### src/rtl/issue_rx_pkg.sv
// Shared types and constants for the issue receiver.
package issue_rx_pkg;
  typedef enum logic {RX_IDLE, RX_ARMED} rx_state_t;
  localparam int SYNC_STAGES = 2;
endpackage

### src/rtl/issue_receiver_if.sv
// Issuer-side handshake and execute-side valid/ready stream of the issue receiver.
interface issue_receiver_if #(parameter int WIDTH = 32);
  logic             trigger_in;
  logic             ready_in;
  logic [WIDTH-1:0] data_in;
  logic             rx_ready;
  logic             out_valid;
  logic [WIDTH-1:0] out_data;
  logic             out_ready;

  modport master (
    input  trigger_in, ready_in, data_in, out_ready,
    output rx_ready, out_valid, out_data
  );

  modport slave (
    output trigger_in, ready_in, data_in, out_ready,
    input  rx_ready, out_valid, out_data
  );
endinterface

### src/rtl/sync_fifo.sv
// Single-clock FIFO using read/write pointers with an extra wrap bit.
module sync_fifo #(
  parameter int WIDTH = 32,
  parameter int DEPTH = 4
) (
  input  logic             clk,
  input  logic             rst_n,
  input  logic             push,
  input  logic [WIDTH-1:0] wdata,
  input  logic             pop,
  output logic             full,
  output logic             empty,
  output logic [WIDTH-1:0] rdata
);
  localparam int AW = $clog2(DEPTH);

  logic [AW:0]      wr_ptr;
  logic [AW:0]      rd_ptr;
  logic [WIDTH-1:0] mem [DEPTH];
  logic             do_pop;

  assign empty  = (wr_ptr == rd_ptr);
  assign full   = (wr_ptr[AW] != rd_ptr[AW]) && (wr_ptr[AW-1:0] == rd_ptr[AW-1:0]);
  assign do_pop = pop && !empty;
  // Head reads zero when empty so the output is defined straight out of reset.
  assign rdata  = empty ? '0 : mem[rd_ptr[AW-1:0]];

  always_ff @(posedge clk or negedge rst_n) begin
    if (!rst_n) begin
      wr_ptr <= '0;
      rd_ptr <= '0;
    end else begin
      if (push)   wr_ptr <= wr_ptr + 1'b1;
      if (do_pop) rd_ptr <= rd_ptr + 1'b1;
    end
  end

  always_ff @(posedge clk) begin
    if (push) mem[wr_ptr[AW-1:0]] <= wdata;
  end
endmodule

### src/rtl/issue_receiver.sv
// Receives the issuer's two-phase trigger/ready handshake, queues passed words
// and counts squashed issues.
module issue_receiver
  import issue_rx_pkg::*;
#(
  parameter int WIDTH = 32,
  parameter int DEPTH = 4,
  parameter int CNT_W = 8
) (
  input  logic              clk,
  input  logic              rst_n,
  issue_receiver_if.master  bus,
  output logic [CNT_W-1:0]  squash_cnt,
  output logic              overflow,
  output logic              protocol_err,
  input  logic              clear_status
);
  logic [SYNC_STAGES:0] trig_sync;
  logic [SYNC_STAGES:0] rdy_sync;
  logic                 tog;
  logic                 rise;
  rx_state_t            state;
  rx_state_t            state_nxt;
  logic                 capture;
  logic                 squash_evt;
  logic                 perr_evt;
  logic                 full;
  logic                 empty;
  logic                 pop;
  logic                 push;
  logic                 ovf_evt;
  logic                 rx_ready_q;
  logic [CNT_W-1:0]     squash_base;

  // Two synchroniser flops plus one history flop for edge detection.
  always_ff @(posedge clk or negedge rst_n) begin
    if (!rst_n) begin
      trig_sync <= '0;
      rdy_sync  <= '0;
    end else begin
      trig_sync <= {trig_sync[SYNC_STAGES-1:0], bus.trigger_in};
      rdy_sync  <= {rdy_sync[SYNC_STAGES-1:0], bus.ready_in};
    end
  end

  assign tog  = trig_sync[SYNC_STAGES-1] ^ trig_sync[SYNC_STAGES];
  assign rise = rdy_sync[SYNC_STAGES-1] & ~rdy_sync[SYNC_STAGES];

  always_ff @(posedge clk or negedge rst_n) begin
    if (!rst_n) state <= RX_IDLE;
    else        state <= state_nxt;
  end

  always_comb begin
    state_nxt = state;
    case (state)
      RX_IDLE:  if (tog && !rise) state_nxt = RX_ARMED;
      RX_ARMED: if (rise)         state_nxt = RX_IDLE;
      default:                    state_nxt = RX_IDLE;
    endcase
  end

  // An ARMED toggle means the previous issue never got its ready pulse.
  always_comb begin
    capture    = 1'b0;
    squash_evt = 1'b0;
    perr_evt   = 1'b0;
    case (state)
      RX_IDLE: begin
        capture  = rise && tog;
        perr_evt = rise && !tog;
      end
      RX_ARMED: begin
        capture    = rise;
        squash_evt = tog;
      end
      default: ;
    endcase
  end

  assign pop     = !empty && bus.out_ready;
  assign push    = capture && (!full || pop);
  assign ovf_evt = capture && full && !pop;

  sync_fifo #(.WIDTH(WIDTH), .DEPTH(DEPTH)) u_fifo (
    .clk   (clk),
    .rst_n (rst_n),
    .push  (push),
    .wdata (bus.data_in),
    .pop   (pop),
    .full  (full),
    .empty (empty),
    .rdata (bus.out_data)
  );

  assign bus.out_valid = !empty;
  assign bus.rx_ready  = rx_ready_q;

  // Clear drops the old value; an event in the same cycle lands on top of it.
  assign squash_base = clear_status ? '0 : squash_cnt;

  always_ff @(posedge clk or negedge rst_n) begin
    if (!rst_n) begin
      squash_cnt   <= '0;
      overflow     <= 1'b0;
      protocol_err <= 1'b0;
      rx_ready_q   <= 1'b1;
    end else begin
      squash_cnt   <= (squash_evt && squash_base != '1) ? squash_base + CNT_W'(1) : squash_base;
      overflow     <= (overflow && !clear_status) || ovf_evt;
      protocol_err <= (protocol_err && !clear_status) || perr_evt;
      rx_ready_q   <= !full;
    end
  end
endmodule
### src/flat_wrapper.sv
// flat-port wrapper written by rule: the top's interface ports become plain ports
module issue_receiver_flat import issue_rx_pkg::*;
#(
  parameter int WIDTH = 32,
  parameter int DEPTH = 4,
  parameter int CNT_W = 8
)
  (clk, rst_n, squash_cnt, overflow, protocol_err, clear_status, bus_trigger_in, bus_ready_in, bus_data_in, bus_out_ready, bus_rx_ready, bus_out_valid, bus_out_data);
  issue_receiver_if #(.WIDTH(WIDTH)) bus_i ();
  input  logic clk;
  input  logic rst_n;
  output logic [CNT_W-1:0] squash_cnt;
  output logic overflow;
  output logic protocol_err;
  input  logic clear_status;
  input wire logic [$bits(bus_i.trigger_in)-1:0] bus_trigger_in;
  input wire logic [$bits(bus_i.ready_in)-1:0] bus_ready_in;
  input wire logic [$bits(bus_i.data_in)-1:0] bus_data_in;
  input wire logic [$bits(bus_i.out_ready)-1:0] bus_out_ready;
  output wire logic [$bits(bus_i.rx_ready)-1:0] bus_rx_ready;
  output wire logic [$bits(bus_i.out_valid)-1:0] bus_out_valid;
  output wire logic [$bits(bus_i.out_data)-1:0] bus_out_data;
  assign bus_i.trigger_in = bus_trigger_in;
  assign bus_i.ready_in = bus_ready_in;
  assign bus_i.data_in = bus_data_in;
  assign bus_i.out_ready = bus_out_ready;
  assign bus_rx_ready = bus_i.rx_ready;
  assign bus_out_valid = bus_i.out_valid;
  assign bus_out_data = bus_i.out_data;
  issue_receiver #(.WIDTH(WIDTH), .DEPTH(DEPTH), .CNT_W(CNT_W)) u_core (.clk(clk), .rst_n(rst_n), .bus(bus_i), .squash_cnt(squash_cnt), .overflow(overflow), .protocol_err(protocol_err), .clear_status(clear_status));
endmodule
### config.mk
export PLATFORM = asap7
export DESIGN_NAME = issue_receiver_flat
export DESIGN_NICKNAME = d
export VERILOG_FILES = /design/src/rtl/issue_rx_pkg.sv /design/src/rtl/issue_receiver_if.sv /design/src/rtl/sync_fifo.sv /design/src/rtl/issue_receiver.sv /design/src/flat_wrapper.sv
export SDC_FILE = /design/constraint.sdc
export NUM_CORES = 1
export LEC_CHECK = 0
export BUFFER_PORTS_ARGS = -buffer_cell BUFx2_ASAP7_75t_R
export CAP_MARGIN = 10
export CORE_MARGIN = 1
export CORE_UTILIZATION = 40
export CORNER = BC
export DETAILED_ROUTE_END_ITERATION = 8
export PLACE_DENSITY_LB_ADDON = 0.25
export SLEW_MARGIN = 20
export SYNTH_ARGS = -nofsm -noshare
export SYNTH_HDL_FRONTEND = slang
export SYNTH_SLANG_ARGS = --single-unit
### constraint.sdc
# times in ps, capacitances in fF
create_clock -name clk -period 200 [get_ports clk]
set_input_delay 40 -clock clk [delete_from_list [all_inputs] [get_ports clk]]
set_output_delay 40 -clock clk [all_outputs]
set_load 10 [all_outputs]
After elaboration in Yosys (flattened, before gate mapping). Memories as Yosys holds them, arrays and structs flattened. Cells that the tools add are included.

Output and inout bits: 44. Memories kept: 1. Input port bits: 38. Flip-flop bits (word level): 24. Memory bits (writable): 128. Logic and storage cells: 53.

Memory list: u_core.u_fifo.mem (depth 4, width 32, rd ports 1, clocked after memory_dff 0, write ports 1, RTL line sync_fifo.sv:19) `logic [WIDTH-1:0] mem [DEPTH];`.

Multiplexer cells: 11. Equality and inequality tests: 4. Bitwise operators: 4. $add $sub $neg: 3. Reduce and logical (&&, ||, !) cells: 21.

Operators with widths (number): $mux W32 (1); $mux W8 (2); $logic_and A1 B1 Y1 (12); $add A8 B1 Y8 const B (1); $ne A8 B8 Y1 const B (1); $add A3 B1 Y3 const B (2); $logic_not A1 Y1 (6); $mux W1 (6); $pmux W1 S2 (2); $eq A3 B3 Y1 (1); $logic_or A1 B1 Y1 (3); $eq A2 B2 Y1 (1); $not A1 Y1 (2); $and A1 B1 Y1 (1); $ne A1 B1 Y1 (1); $xor A1 B1 Y1 (1).

Logic depth before layout (Yosys ltp). Gate-level depths: netlist of run 1.

Depth after elaboration: 7. Mapped depth: 8. Gate-level depth less buffers: 4.

By module. From an unflattened synthesis of run 1, not the netlist that was laid out.

Cells, all modules: 832. Area, all modules: 106.988 um^2.

Modules (own cells, without submodules): sync_fifo (times used 1, area each 95.018 um^2, cells each 753, seq. area each 39.599 um^2); issue_receiver (times used 1, area each 11.970 um^2, cells each 79, seq. area each 6.823 um^2).

Least setup slack after synthesis of run 1. OpenSTA, ideal clock, no wires.

Kind: reg2out. Start: register u_core.u_fifo.rd_ptr[0]. End: output port bus_out_data[22]. Data required time: 160.0 ps. Path buffers: 2. Arrival: 186.6 ps. Cell stages (with the launch flop): 6. Path slack: -26.6 ps. Cell sequence: DFFASRHQNx1 XOR2x2 OR3x1 BUFx2 BUFx2 OA21x2.

Word-level cells in the longest chain between the ends: 2. Elaborated cells on any way between the ends: 3. Classes of those cells: eq/ne: 1; mux: 1; memory: 1.

RTL lines: start, declared (RTL line sync_fifo.sv:18) `logic [AW:0] rd_ptr;`; start signal, assigned (RTL line sync_fifo.sv:34) `if (do_pop) rd_ptr <= rd_ptr + 1'b1;`; $mem_v2 Z4 W32 or $eq A3 B3 Y1 (tied branches); $mux W32 (*) (RTL line sync_fifo.sv:26) `assign rdata = empty ? '0 : mem[rd_ptr[AW-1:0]];`; end, declared (RTL line flat_wrapper.sv:22) `output wire logic [$bits(bus_i.out_data)-1:0] bus_out_data;`.

Mark *: on every way between the ends. The rest lies on a longest branch, timed or not.

Final worst setup path of run 1.
Start: register u_core.u_fifo.rd_ptr[1]. End: output port bus_out_data[12].

Same word-level chain as after synthesis.

==> impl_metrics.csv, run 1 <==
group,metric,value,unit
layout,post_route_cells_drive_above_1_share,41.8,%
flow_run,max_cap_violations,0,
floorplanning,io_pins,82,
setup_path,crit_top_cell,"BUFx6f",
layout,diodes,0,
synth,synthArstFlopShare,15.8,%
setup_path,critical_path_arrival,230,ps
placement,gp_congestion,0.546,
sta,hold_violations,0,
clock_network,cts.sinks,152,
layout,area_growth,24.0,%
sta,worst_pin_slew,54.7,ps
synth,ys_top_cells_by_area,"DFFHQNx1, AND4x1, DFFASRHQNx1",
detailed_routing,viasPerCell,7.13,
placement,hpwl,1.57,mm
grt,grt_pass1_wl,3.87,mm
synth,synthTopCellsByCount,"INVx1, AND4x1, DFFHQNx1",
sta,final_max_slew_viol_count,0,
floorplanning,rows,61,
synth,syn_area_per_cell,0.128,um2
sta,fin_ws,-70.0,ps
detailed_routing,dr_wl_m3,1.16,mm
grt,first_global_vias,7397,
setup_path,worstPathCellList,"BUFx6f > BUFx6f > NAND2x1 > OA211x2 > OA21x2 > BUFx3",
sta,rsz0062_at_grt,"yes",
setup_path,worstSetupStartpoint,"u_core.u_fifo.rd_ptr[1]",
detailed_routing,first_pass_iters,4,
setup_path,r2r_setup_slack,-21,ps
setup_path,crit_type,"flip-flop to output port",
clock_network,clock_latency,64,ps
floorplanning,die_h,18.6,um
placement,place_ws,-16.4,ps
detailed_routing,via_count,8219,
detailed_routing,drt_iter0_markers,145,
synth,synth_top_area_cell,"DFFHQNx1",
synth,syn-instance-count,863,
layout,final_core_util,50.2,%
sta,post-route-period-util,135,%
placement,dp.cells,1079,
grt,grt-ovfl-total,0,
clock_network,cts_buffers,17,
clock_network,clkTransAtPathRegs,13,ps
sta,slew_headroom,82.9,%
detailed_routing,drc_errors,0,
setup_path,max_stage_delay,47,ps
floorplanning,fp.dieArea,346,um2
synth,ys_ff_latch,152,
synth,ys_seq_area_share,42.1,%
setup_path,regToRegStartpoint,"u_core.u_fifo.rd_ptr[2]",
synth,yosysMostFrequentCell,"INVx1",
setup_path,ff2ff_path_depth,8,
synth,syn-cell-area,110,um2
grt,grt_use_total,8.84,%
setup_path,reg2reg_to,"u_core.u_fifo.mem[3][13]",
min_path,holdPathEnd,"u_core.u_fifo.mem[0][23]",
synth,ys_warn_count,1,
synth,synth_top_cell_area_share,33.8,%
min_path,holdCritStartpoint,"bus_data_in[23]",
setup_path,required,160,ps
synth,synth_cell_types,33,
clock_network,cts_htree_levels,4,
power_and_ir_drop,total_power,0.00880,W
setup_path,critPathMaxFanout,18,
min_path,hold_path_class,"primary input to flip-flop",
outcome,violations,"setup timing",
setup_path,slowest_stage,"DFFASRHQNx1",
sta,finalSetupViolCount,164,
placement,port_buffers,81,
detailed_routing,highest_layer,"M5",
setup_path,startpoint_type,"flip-flop",
sta,period_minus_slack,270,ps
synth,synthFlopType,"DFFHQNx1",
power_and_ir_drop,leakage,93.2,nW
setup_path,crit_path_end_kind,"output port",
clock_network,ctsRootBufferMaster,"BUFx4",
power_and_ir_drop,ir_drop,33.8,mV
grt,grt_max_degree,32,
detailed_routing,dr_wl_m4,240,um
clock_network,cts_tree,"built",
floorplanning,core,272,um2
min_path,whs_path_depth,3,
detailed_routing,wl_per_cell,2.18,um
outcome,status,"finished with violations",
sta,finClkSkew,4.33,ps
sta,fmax,3700,MHz
detailed_routing,routed_wl,2.51,mm
clock_network,clockBufferDepth,2,
floorplanning,dieWidth,18.6,um
power_and_ir_drop,powerDensity,64400,mW/mm2
detailed_routing,drt-m2-wl,1.07,mm
detailed_routing,final_antenna_net_count,0,
layout,stdcell_count,1152,
floorplanning,start_util,40.5,%
layout,final_nets,1056,
## cells in the final DEF, fill, tap and decap left out, types with 7 or more instances in the layout
cell / instances
AND4x1: 129
AO21x1: 40
AO21x2: 79
AOI21x1: 12
BUFx10: 16
BUFx12f: 15
BUFx2: 63
BUFx3: 49
BUFx4f: 8
BUFx6f: 66
DFFASRHQNx1: 24
DFFHQNx1: 128
INVx1: 146
NAND2x1: 66
OA211x2: 67
OA21x2: 32
OR3x1: 7
TIEHIx1: 24
## cell type report
class	count	area (um2)
fill	1405	135
timing repair buffer	195	22.8
tap	122	3.56
clock buffer	29	5.95
clock inverter	2	0.146
multi-input combinational	482	50.4
tie	24	1.05
sequential	152	46.4
inverter	146	6.39
## state kept, by name, indices dropped and copies added (netlist names)
name	count
u_core.protocol_err	1
u_core.u_fifo.mem	128
u_core.u_fifo.rd_ptr	3
u_core.overflow	1
u_core.squash_cnt	8
u_core.rdy_sync	3
u_core.bus.rx_ready	1
u_core.trig_sync	3
u_core.state	1
u_core.u_fifo.wr_ptr	3
## layer usage
metal,global-route usage [%],vias up
M1,-,3248
M4,2.56,65
M3,16.6,472
M5,1.89,0
M6,0,0
M2,22.5,4434
M7,0,-
## power breakdown
part / total, W / internal [W] / leakage, nW / switching [W]
combinational: 0.00518 / 0.00244 / 64.8 / 0.00274
clock: 0.00128 / 0.000831 / 5.75 / 0.000452
sequential: 0.00234 / 0.00206 / 22.7 / 0.000272
total: 0.00880 / 0.00534 / 93.2 / 0.00346
## cells by family after synthesis
group	share of synthesized area, %
compound gates	22.8
simple gates	21.0
buf+inv	12.4
flops	42.1
xor+xnor	1.61
other cells	0.0397
## stage by stage
stage,setup TNS [ps],hold slack [ps],cell area (um2)
floorplan,-3.42,14.2,112
global placement,-1125,31.0,121
CTS,-3546,0.430,135
detailed placement,-1314,31.3,121
finish,-4234,2.11,137
global route,-5125,0.0593,137
## worst max path at each step
| stage | endpoint | slack (ps) | depth (start not counted) |
|---|---|---|---|
| after floorplan | bus_out_data[10] | -0.2 | 6 |
| after detailed placement | u_core.u_fifo.mem[3][28] | -16 | 6 |
| after global routing | bus_out_data[19] | -77 | 6 |
| after global placement | u_core.u_fifo.mem[3][28] | -14 | 6 |
| after CTS | bus_out_data[18] | -70 | 6 |
| final | bus_out_data[12] | -70 | 6 |
## worst max-delay path: cells and delay by family, from the launching register on
| kind | cells | cell delay [ps] |
|---|---|---|
| AOI/OAI and AO/OA | 2 | 43 |
| buffers and inverters | 3 | 62 |
| DFF | 1 | 47 |
| and+or+nand+nor | 1 | 7 |
## repair_timing
action / in CTS / in global routing
pin swaps: 169 / 30
hold endpoints to repair: 27 / 3
hold buffers: 11 / 3
gates resized for setup: 143 / 22
endpoints found under the setup margin: 163 / 168
gates cloned: 15 / 1
setup buffers: 12 / 2
Power figures use the tool's default switching activity.
==> run 2, diff against run 1 <==
==> constraint.sdc (replaced) <==
# times in ps, capacitances in fF
create_clock -name clk -period 285 [get_ports clk]
set_input_delay 57 -clock clk [delete_from_list [all_inputs] [get_ports clk]]
set_output_delay 57 -clock clk [all_outputs]
set_load 10 [all_outputs]
==> impl_metrics.csv, run 2 (synthesized netlist as in run 1, its figures left out) <==
group,metric,value,unit
layout,largest_reg_flops,128,
sta,hold_violations,0,
outcome,violations,"setup timing",
grt,grt_pass1_wl,3.84,mm
detailed_routing,first_pass_iters,4,
clock_network,cts.sinks,152,
setup_path,path_delay_family,"buffers and inverters",
setup_path,slowest_stage,"DFFASRHQNx1",
detailed_routing,wl_per_cell,2.33,um
placement,gp_congestion,0.536,
placement,placed_cell_area,117,um2
sta,rsz0062_at_grt,"yes",
floorplanning,die_h,18.6,um
floorplanning,fp.dieArea,346,um2
clock_network,cts_tree,"built",
setup_path,required,228,ps
clock_network,ctsRootBufferMaster,"BUFx4",
clock_network,clock_latency,63,ps
detailed_routing,routed_wl,2.52,mm
sta,finalSetupViolCount,32,
layout,diodes,0,
floorplanning,io_pins,82,
power_and_ir_drop,leakage,76.7,nW
placement,hpwl,1.43,mm
sta,worst_pin_slew,119,ps
layout,mostFrequentLayoutCell,"INVx1",
layout,area_growth,15.2,%
layout,final_cell_mix,"INVx1, AND4x1, DFFHQNx1",
detailed_routing,drt_iter0_markers,224,
sta,slew_headroom,62.7,%
detailed_routing,viasPerCell,7.48,
clock_network,clockBufferDepth,2,
setup_path,worst-path-buf-inv,3,
sta,fmax,3120,MHz
setup_path,r2r_setup_slack,33,ps
sta,whs,3.72,ps
sta,period_minus_slack,321,ps
layout,post_route_cells_drive_above_1_share,38.1,%
layout,multi_input_area,50.6,um2
floorplanning,start_util,40.5,%
setup_path,crit_path_end_kind,"output port",
setup_path,critPathMaxFanout,33,
floorplanning,rows,61,
layout,final_nets,986,
setup_path,crit_type,"flip-flop to output port",
layout,seq_area,46.4,um2
layout,final_core_util,46.7,%
sta,setup_tns,-542,ps
min_path,hold_path_class,"primary input to async pin",
setup_path,regToRegStartpoint,"u_core.u_fifo.rd_ptr[1]",
power_and_ir_drop,ir_drop,23.6,mV
clock_network,cts_buffers,17,
grt,grt_use_total,8.80,%
setup_path,max_stage_delay,42,ps
detailed_routing,final_antenna_net_count,0,
setup_path,reg2reg_to,"u_core.u_fifo.mem[2][29]",
sta,final_max_slew_viol_count,0,
setup_path,worstPathCellList,"BUFx3 > BUFx24 > NAND2x1 > OA211x2 > OA21x2 > BUFx6f",
floorplanning,core,272,um2
placement,port_buffers,81,
clock_network,clkTransAtPathRegs,13,ps
grt,first_global_vias,7315,
detailed_routing,via_count,8088,
layout,fillers,1418,
grt,grt_max_degree,66,
setup_path,ff2ff_path_depth,6,
layout,final_design_area_no_fill,127,um2
flow_run,max_cap_violations,0,
outcome,status,"finished with violations",
sta,fin_ws,-36.0,ps
clock_network,cts_htree_levels,4,
detailed_routing,drc_errors,0,
grt,grt-ovfl-total,0,
power_and_ir_drop,powerDensity,47000,mW/mm2
setup_path,critical_path_arrival,264,ps
sta,post-route-period-util,113,%
sta,finClkSkew,3.87,ps
setup_path,startpoint_type,"flip-flop",
floorplanning,dieWidth,18.6,um
## run 2: cell count changes in the layout (fill, tap and decap cells not counted), sizes merged
cell	previous run	this run
INV	148	151
BUF	224	150
## run 2: worst max path at each step
stage,from,end,slack (ps),depth (start not counted)
after floorplan,u_core.u_fifo.rd_ptr[0],bus_out_data[22],41,5
after global placement,u_core.u_fifo.rd_ptr[0],bus_out_data[3],35,6
after detailed placement,u_core.u_fifo.rd_ptr[0],bus_out_data[2],33,6
after CTS,u_core.u_fifo.rd_ptr[1],bus_out_data[30],-10,6
after global routing,u_core.u_fifo.rd_ptr[1],bus_out_data[22],-36,6
final,u_core.u_fifo.rd_ptr[1],bus_out_data[22],-36,6
## run 2: routing by layer
| layer | wire (um) | up-vias | global-route usage [%] |
|---|---|---|---|
| M7 | 0 | - | 0 |
| M6 | 0 | 0 | 0 |
| M5 | 68 | 0 | 2.37 |
| M4 | 192 | 68 | 1.93 |
| M3 | 1190 | 436 | 17.0 |
| M2 | 1070 | 4477 | 21.8 |
| M1 | - | 3107 | - |
## run 2: where the power goes
part           internal [W]  leakage [nW]  switching [W]  total, W
logic               0.00160          48.9        0.00189   0.00349
clock network      0.000507          5.09       0.000316  0.000823
registers           0.00145          22.7       0.000204   0.00165
## run 2: repair_timing
item                                    CTS  global route
pin swaps                                 1             9
endpoints found under the setup margin   33            33
endpoints found under the hold margin     2             0
gates cloned                              4             2
gates resized for setup                  98            19
hold buffers                              2             0
setup buffers                             7             1
## run 2: through the flow
step	setup slack [ps]	std cells	power, W
2_1_floorplan	41.4	886	0.00427
3_3_place_gp	34.8	1035	0.00465
3_5_place_dp	33.3	1035	0.00465
4_1_cts	-10.5	1078	0.00589
5_1_grt	-36.4	1081	0.00613
6_report	-36.0	1081	0.00597
## run 2: cell type report
cell class / count / share of cell area, %
tie cells: 24 / 0.826
inverters: 146 / 5.04
multi-input cells: 482 / 39.8
flip-flops and latches: 152 / 36.5
clock inverters: 5 / 0.287
well taps: 122 / 2.80
repair buffers: 125 / 10.7
clock buffers: 25 / 4.01
==> run 3, diff against run 2 <==
--- a/config.mk
+++ b/config.mk
@@ -5,7 +5,7 @@
 export SDC_FILE = /design/constraint.sdc
 export NUM_CORES = 1
 export LEC_CHECK = 0
-export BUFFER_PORTS_ARGS = -buffer_cell BUFx2_ASAP7_75t_R
+export BUFFER_PORTS_ARGS = -buffer_cell BUFx4_ASAP7_75t_R
 export CAP_MARGIN = 10
 export CORE_MARGIN = 1
 export CORE_UTILIZATION = 40
==> constraint.sdc (replaced) <==
# times in ps, capacitances in fF
create_clock -name clk -period 300 [get_ports clk]
set_input_delay 60 -clock clk [delete_from_list [all_inputs] [get_ports clk]]
set_output_delay 60 -clock clk [all_outputs]
set_load 10 [all_outputs]
==> impl_metrics.csv, run 3 (synthesized netlist as in run 1, its figures left out) <==
group,metric,value,unit
outcome,status,"finished with violations",
outcome,violations,"setup timing",
setup_path,regToRegStartpoint,"u_core.u_fifo.wr_ptr[0]",
setup_path,ff2ff_path_depth,5,
sta,slew_headroom,14.8,%
clock_network,ctsRootBufferMaster,"BUFx4",
sta,post-route-period-util,106,%
setup_path,crit_type,"flip-flop to flip-flop",
layout,final_cell_mix,"INVx1, AND4x1, DFFHQNx1",
sta,setup_tns,-405,ps
sta,finalSetupViolCount,37,
power_and_ir_drop,switchingPower,0.00227,W
floorplanning,rows,61,
sta,fmax,3140,MHz
power_and_ir_drop,switching_share,40.7,%
sta,rsz0062_at_grt,"yes",
floorplanning,io_pins,82,
sta,fin_ws,-18.0,ps
floorplanning,fp.dieArea,346,um2
setup_path,slowest_stage,"DFFASRHQNx1",
clock_network,cts_htree_levels,4,
detailed_routing,drt_iter0_markers,244,
floorplanning,core,272,um2
floorplanning,dieWidth,18.6,um
detailed_routing,routed_wl,2.46,mm
detailed_routing,drc_errors,0,
power_and_ir_drop,powerDensity,44000,mW/mm2
layout,mostFrequentLayoutCell,"INVx1",
layout,fillers,1371,
layout,diodes,0,
floorplanning,die_h,18.6,um
power_and_ir_drop,ir_drop,17.4,mV
power_and_ir_drop,comb_power_share,58.0,%
sta,worst_pin_slew,273,ps
power_and_ir_drop,pwr-share-clk,14.0,%
min_path,hold_path_class,"primary input to async pin",
detailed_routing,via_count,7986,
setup_path,reg2reg_to,"u_core.u_fifo.mem[0][0]",
setup_path,startpoint_type,"flip-flop",
floorplanning,start_util,40.5,%
power_and_ir_drop,seqPwrFrac,28.0,%
setup_path,critPathMaxFanout,131,
setup_path,crit_path_end,"u_core.u_fifo.mem[0][0]",
power_and_ir_drop,internal-power,0.00331,W
clock_network,clockBufferDepth,2,
grt,grt_max_degree,132,
setup_path,worstSetupStartpoint,"u_core.u_fifo.wr_ptr[0]",
setup_path,max_stage_delay,52,ps
clock_network,clkTransAtPathRegs,13,ps
layout,post_route_cells_drive_above_1_share,36.8,%
clock_network,cts.sinks,152,
power_and_ir_drop,leakage,76.9,nW
setup_path,required,348,ps
setup_path,crit_path_end_kind,"flip-flop",
placement,gp_congestion,0.535,
grt,grt_use_total,8.39,%
layout,area_growth,15.2,%
detailed_routing,first_pass_iters,4,
clock_network,cts_buffers,17,
sta,final_max_slew_viol_count,0,
grt,grt-ovfl-total,0,
layout,largest_reg_flops,128,
placement,hpwl,1.38,mm
detailed_routing,wl_per_cell,2.30,um
sta,finClkSkew,3.98,ps
clock_network,cts_tree,"built",
grt,grt_pass1_wl,3.71,mm
clock_network,clock_latency,63,ps
setup_path,critical_path_arrival,366,ps
grt,first_global_vias,7098,
detailed_routing,viasPerCell,7.45,
detailed_routing,final_antenna_net_count,0,
sta,period_minus_slack,318,ps
placement,port_buffers,81,
flow_run,max_cap_violations,0,
layout,stdcell_count,1072,
setup_path,r2r_setup_slack,-18,ps
layout,final_nets,975,
sta,hold_violations,0,
placement,dp.cells,1027,
sta,whs,4.80,ps
setup_path,worstPathCellList,"XOR2x2 > OR4x2 > BUFx24 > AND4x1 > AOI21x1",
-- run 3: cell types whose count changed in the layout (fill, tap and decap cells not counted), moves of 6 or more --
cell,before,now
BUFx2,52,3
NAND2x2,8,2
BUFx4,1,50
BUFx6f,41,28
BUFx4f,1,12
BUFx3,29,17
NAND2x1,58,64
-- run 3: worst min path at each step --
stage	end	cells past startpoint	startpoint
floorplan	u_core.rdy_sync[1]	1	u_core.rdy_sync[0]
global placement	u_core.trig_sync[1]	1	u_core.trig_sync[0]
detailed placement	u_core.trig_sync[1]	1	u_core.trig_sync[0]
CTS	u_core.squash_cnt[2]	1	rst_n
global route	u_core.squash_cnt[2]	1	rst_n
finish	u_core.squash_cnt[2]	1	rst_n
-- run 3: power groups by stage --
stage                     combinational [W]  sequential (W)  clock [W]
after detailed placement            0.00297         0.00160          0
after floorplan                     0.00249         0.00157          0
after CTS                           0.00305         0.00157   0.000787
final                               0.00324         0.00156   0.000782
after global placement              0.00297         0.00159          0
after global routing                0.00335         0.00158   0.000809
-- run 3: what timing repair did --
item | 4_1_cts | 5_1_grt
gates resized for setup | 21 | 54
setup buffers | 3 | 3
endpoints found under the setup margin | 33 | 32
pin swaps | 2 | 4
hold buffers | 2 | 0
cloned | 1 | 4
endpoints found under the hold margin | 2 | 0
-- run 3: layout make-up --
type | count | area (um2) | share of cell area, %
multi-input cells | 482 | 50.2 | 39.5
flip-flops and latches | 152 | 46.4 | 36.6
repair buffers | 113 | 13.8 | 10.8
inverters | 146 | 6.42 | 5.05
clock buffers | 24 | 4.90 | 3.86
well taps | 122 | 3.56 | 2.80
tie cells | 24 | 1.05 | 0.827
clock inverters | 8 | 0.612 | 0.482
repair inverters | 1 | 0.0437 | 0.0344
-- run 3: routing by layer --
layer | track usage (%) | routed length [um] | vias up
M2 | 21.2 | 1050 | 4388
M7 | 0 | 0 | -
M5 | 2.09 | 58 | 0
M4 | 2.05 | 216 | 66
M1 | - | - | 3087
M3 | 15.9 | 1140 | 445
M6 | 0 | 0 | 0
-- run 3: metrics by stage --
stage	power, W	worst slack, ps	util, %	area [um2]
final	0.00558	-18.0	46.7	127
after global routing	0.00573	-2.62	46.7	127
after CTS	0.00540	0.0265	46.0	125
after detailed placement	0.00456	50.5	43.5	118
after global placement	0.00456	50.2	43.5	118
after floorplan	0.00406	53.4	-	111
-- run 3: worst max-delay path, delay by kind of cell, from the launching register on --
family                    cells  cell delay [ps]
and+or+nand+nor               2               91
DFF                           1               52
buffers and inverters         1               35
xor gates and xnor gates      1               28
AOI/OAI and AO/OA             1               10
